<file path="config.mk">
export PLATFORM = asap7
export DESIGN_NAME = fetch_pc_unit
export DESIGN_NICKNAME = d
export VERILOG_FILES = /design/src/rtl/fetch_pc_unit.sv
export SDC_FILE = /design/constraint.sdc
export NUM_CORES = 1
export LEC_CHECK = 0
export ABC_AREA = 1
export BUFFER_PORTS_ARGS = -buffer_cell BUFx2_ASAP7_75t_R
export CORE_UTILIZATION = 55
export CORNER = TC
export CTS_CLUSTER_SIZE = 40
export DETAILED_ROUTE_END_ITERATION = 6
export GPL_TIMING_DRIVEN = 0
export PLACE_DENSITY = 0.91
export SLEW_MARGIN = 20
export SYNTH_ARGS = -nofsm -noshare
export SYNTH_HDL_FRONTEND = slang
export SYNTH_SLANG_ARGS = --single-unit
export TNS_END_PERCENT = 50
</file>
<file path="constraint.sdc">
# times in ps, capacitances in fF
create_clock -name clk -period 345 [get_ports clk]
set_clock_uncertainty 15 [all_clocks]
set_input_delay 51.75 -clock clk [delete_from_list [all_inputs] [get_ports clk]]
set_output_delay 51.75 -clock clk [all_outputs]
set_load 5 [all_outputs]
</file>
<file path="src/rtl/fetch_pc_unit.sv">
// Program counter and fetch control for the single-cycle core; optional FETCH_BOUNDS_CHECK_EN faults on out-of-range fetch.
// A redirect lands on pc at the edge it is sampled (no delay slots); stall holds pc and the retire count.
// halt_req outranks stall, and HALT/FAULT drop fetch_valid.
module fetch_pc_unit #(
  parameter logic [31:0] RESET_VECTOR = 32'h0000_0000,
  parameter int          NUM_INST     = 128,
  parameter bit          ZERO_HALT    = 1'b1
) (
  input  logic        clk,
  input  logic        rst_n,
  input  logic [31:0] instruction,
  input  logic        stall,
  input  logic        branch_taken,
  input  logic [31:0] branch_target,
  input  logic        jump,
  input  logic [31:0] jump_target,
  input  logic        halt_req,
  input  logic        resume,
  output logic [31:0] pc,
  output logic [31:0] pc_plus4,
  output logic        fetch_valid,
  output logic        halted,
  output logic        fault,
  output logic [1:0]  fault_cause,
  output logic [31:0] inst_count
);

  typedef enum logic [1:0] {
    S_BOOT  = 2'd0,
    S_RUN   = 2'd1,
    S_HALT  = 2'd2,
    S_FAULT = 2'd3
  } state_t;

`ifdef FETCH_BOUNDS_CHECK_EN
  localparam bit BOUNDS_EN = 1'b1;
`else
  localparam bit BOUNDS_EN = 1'b0;
`endif
  localparam logic [32:0] PC_LIMIT = 33'(NUM_INST) * 33'd4;

  state_t      state_q, state_d;
  logic [31:0] pc_q, pc_d;
  logic [31:0] cnt_q, cnt_d;
  logic [1:0]  cause_q, cause_d;

  logic        redirect;
  logic [31:0] seq_pc;
  logic [31:0] next_pc;
  logic        misaligned;
  logic        out_of_bounds;

  always_comb begin
    seq_pc        = pc_q + 32'd4;
    redirect      = jump | branch_taken;
    next_pc       = jump ? jump_target : (branch_taken ? branch_target : seq_pc);
    misaligned    = redirect && (next_pc[1:0] != 2'b00);
    out_of_bounds = BOUNDS_EN && ({1'b0, next_pc} >= PC_LIMIT);
  end

  always_comb begin
    state_d = state_q;
    pc_d    = pc_q;
    cnt_d   = cnt_q;
    cause_d = cause_q;
    case (state_q)
      S_BOOT: state_d = S_RUN;
      S_RUN: begin
        if (halt_req) begin
          state_d = S_HALT;
        end else if (ZERO_HALT && (instruction == 32'h0)) begin
          state_d = S_HALT;
        end else if (!stall) begin
          // Alignment is checked before bounds so a bad redirect always reports as misaligned.
          if (misaligned) begin
            state_d = S_FAULT;
            cause_d = 2'b01;
          end else if (out_of_bounds) begin
            state_d = S_FAULT;
            cause_d = 2'b10;
          end else begin
            pc_d  = next_pc;
            cnt_d = cnt_q + 32'd1;
          end
        end
      end
      S_HALT: begin
        if (resume && !halt_req) state_d = S_RUN;
      end
      default: state_d = S_FAULT;
    endcase
  end

  always_ff @(posedge clk or negedge rst_n) begin
    if (!rst_n) begin
      state_q <= S_BOOT;
      pc_q    <= RESET_VECTOR;
      cnt_q   <= 32'h0;
      cause_q <= 2'b00;
    end else begin
      state_q <= state_d;
      pc_q    <= pc_d;
      cnt_q   <= cnt_d;
      cause_q <= cause_d;
    end
  end

  assign pc          = pc_q;
  assign pc_plus4    = seq_pc;
  assign fetch_valid = (state_q == S_RUN);
  assign halted      = (state_q == S_HALT);
  assign fault       = (state_q == S_FAULT);
  assign fault_cause = cause_q;
  assign inst_count  = cnt_q;

endmodule

</file>
==> summary.txt <==
Pwr
  – Total power: 1.36 mW
  – Peak supply drop: 3.77 mV
  – PD cells: 11000 mW/mm^2
  – Lkg Pwr: 103 nW

Worst setup path
  – Delay-heaviest family, CP: simple AND/OR/NAND/NOR gates
  – RR Startpoint: inst_count[1]
  – WP data required: 278 ps
  – Critical path's largest stage delay: 74 ps
  – Worst reg2reg path endpoint: inst_count[29]
  – Crit path from: pc[3]
  – Critical Path Stages: 8
  – Worst path bufs/invs: 3
  – Critical Path, Cell by Cell: NOR2x2 > NAND2x2 > NOR2x2 > NAND2x2 > BUFx3 > XOR2x2 > INVx2 > BUFx6f
  – R2R cell count: 7
  – Crit path max fanout: 5
  – Critical path startpoint category: flip-flop
  – CP endpoint kind: output pin
  – Capture point of the critical path: pc_plus4[17]
  – R2R Setup Slk: 13 ps
  – Crit path arrival time: 325 ps
  – Slowest stage cell, crit path: DFFASRHQNx1
  – WS Path Type: reg2out

Place
  – Placed cell count: 1108
  – IO buf count: 201
  – Dpl hpwl: 1.91 mm
  – Place WS: -35.0 ps
  – Post-DP Area: 112 sq um
  – Routability congestion estimate: 0.604

GRT
  – Largest net degree at the start of global routing: 68
  – Tot GR Track Use: 13.4%
  – Number of global-route vias before repair: 7580
  – Total gr overflow: 0
  – First-pass GRT wire length: 3.80 mm

STA
  – # setup viols final: 25
  – Tcrit/Tclk final: 114%
  – Relative slew slack: 76.2%
  – Worst hold slack: 7.12 ps
  – Final setup margin: -46.7 ps
  – Setup TNS: -883 ps
  – Hold Vio Cnt, Final: 0
  – Maximum clock frequency: 2550 MHz
  – RSZ-0062 raised after global routing: true
  – Slew Limit Fails: 0
  – Least-Margin Pin Slew: 76.2 ps
  – Final min period: 392 ps

Routing
  – M2 wire length: 803 um
  – Antenna viol nets, final: 0
  – DR WL M4: 346 um
  – DRT iter0 DRCs: 131
  – Post-DR wirelength/cell: 2.19 um
  – Vias per inst: 6.92
  – TritonRoute pass-1 iters: 4
  – Total Wirelength: 2.61 mm
  – # DRC: 0
  – Via count: 8247
  – DR WL M3: 1.31 mm

Min path
  – Hold Crit Class: in2reg

Clock tree
  – CTS Root Buffer Type: BUFx4
  – CTS Buf Count: 9
  – CTS clk-pin slew, worst paths: 24 ps
  – Clock latency on the worst-skew pair: 65 ps
  – Maximum buffer depth of the clock tree: 2
  – CTS tree: built
  – H-tree depth: 3
  – Sink Count: 67

Flow run
  – Max cap viols: 0

Synthesis
  – Seq/Total Area, Yosys: 27.7%
  – Syn Area/Cell: 0.123 sq um
  – XOR/XNOR Fraction of Synth Area: 7.87%
  – Adder-Cell Fraction of Synth Area: 0%
  – Post-synth top area share: 27.7%
  – Simple logic cell fraction of the synthesized area: 30.4%
  – Count of cell types in the netlist: 29
  – Synth area leaders: DFFASRHQNx1 (28%), OAI21x1 (14%), NOR2x1 (11%)
  – Synth warn: 1
  – Synth Register Bits: 67
  – Largest area contributor in the netlist: DFFASRHQNx1
  – Gate Count Post-Synth: 747
  – Post-Syn Area: 91.7 sq um
  – Post-synthesis compound-gate area fraction: 25.7%
  – Commonest register cell after synthesis: DFFASRHQNx1
  – Asr flop ratio synth: 100%
  – Largest family of logic cells by synthesized area: simple AND/OR/NAND/NOR gates

Die
  – Rows: 47
  – Die Y: 14.9 um
  – Ports: 204
  – Die area: 222 sq um
  – Effective utilization at floorplan: 56.2%
  – Die width: 14.9 um
  – CORE AREA: 163 sq um

Cells and area
  – Fillers: 727
  – Most common cell after layout, fill and taps aside: BUFx2
  – Final core utilization: 75.9%
  – Finished Cell Area: 124 sq um
  – Area growth from synthesis to layout: 35.0%
  – Most frequent cells in the layout: BUFx2 (213), OAI21x1 (108), NOR2x1 (102)
  – Proportion of layout cells with a drive suffix above 1: 43.5%
  – Final std cells w/o fill: 1192
  – Fin nets: 1196
  – ANT cells: 0

Outcome
  – Failing checks: negative setup slack
  – Status: finished with violations
-- power breakdown --
group | switching, mW | total [mW] | internal (mW)
clock | 0.0876 | 0.203 | 0.116
combinational | 0.506 | 0.842 | 0.336
sequential | 0.0641 | 0.315 | 0.251
-- repair_timing --
| item | 4_1_cts | 5_1_grt |
|---|---|---|
| hold buffers | 10 | 3 |
| setup endpoints to repair | 30 | 76 |
| endpoints found under the hold margin | 9 | 34 |
| pin swaps | 12 | 23 |
| resized for setup | 43 | 50 |
| setup buffers | 23 | 30 |
-- worst min-delay path: cells and delay by family --
kind / cells / cell delay (ps)
buffers and inverters: 1 / 15
AO/OA/AOI/OAI: 2 / 18
AND/OR/NAND/NOR: 1 / 18
-- synth_stat cells, types with 2 or more instances --
cell,number
AOI22x1,9
OR2x2,2
NAND2x1,71
OR3x1,2
OA21x2,30
XOR2x2,45
AO21x1,5
NAND2x2,5
BUFx3,2
INVx2,5
BUFx2,28
NOR3x1,22
OR4x1,9
AND4x1,6
NOR2x1,119
AOI21x1,53
DFFASRHQNx1,67
INVx1,98
NAND3x1,5
NOR2x2,2
OAI21x1,108
AND2x2,37
AND3x1,9
BUFx6f,3
-- metal layers --
| metal | track usage (%) | up-vias | part of all wire, % |
|---|---|---|---|
| M7 | 0 | - | 0 |
| M6 | 0 | 0 | 0 |
| M5 | 5.39 | 0 | 6.0 |
| M4 | 4.26 | 177 | 13 |
| M3 | 27.1 | 735 | 50 |
| M2 | 28.5 | 4327 | 31 |
| M1 | - | 3008 | - |
-- cell families after synthesis --
kind of cell,Yosys count
flip-flops,67
other,2
AND/OR/NAND/NOR,289
XOR/XNOR,45
buffers and inverters,139
AO/OA/AOI/OAI,205
-- state kept, by name (all words and copies together), names as in the netlist --
signal and flops:
pc 32, state_q 2, fault_cause 1, inst_count 32
-- cell type report --
class	count	area, sq um	area share, %
multi-input combinational	539	60.5	48.9
sequential	67	25.4	20.5
timing repair buffer	269	22.3	18.0
inverter	105	4.86	3.92
tie	68	2.97	2.40
buffer	34	2.84	2.30
tap	94	2.74	2.21
clock buffer	15	2.08	1.68
clock inverter	1	0.0875	0.0707
-- how the worst min path moves through the flow --
stage                                from        endpoint  depth (start not counted)
final                     jump_target[11]          pc[11]                          4
after CTS                 jump_target[12]          pc[12]                          4
after floorplan                     rst_n  fault_cause[0]                          0
after global routing      jump_target[11]          pc[11]                          4
after detailed placement            pc[0]           pc[0]                          1
after global placement              pc[0]           pc[0]                          1
Note: power is estimated with default switching activity, not from simulation.
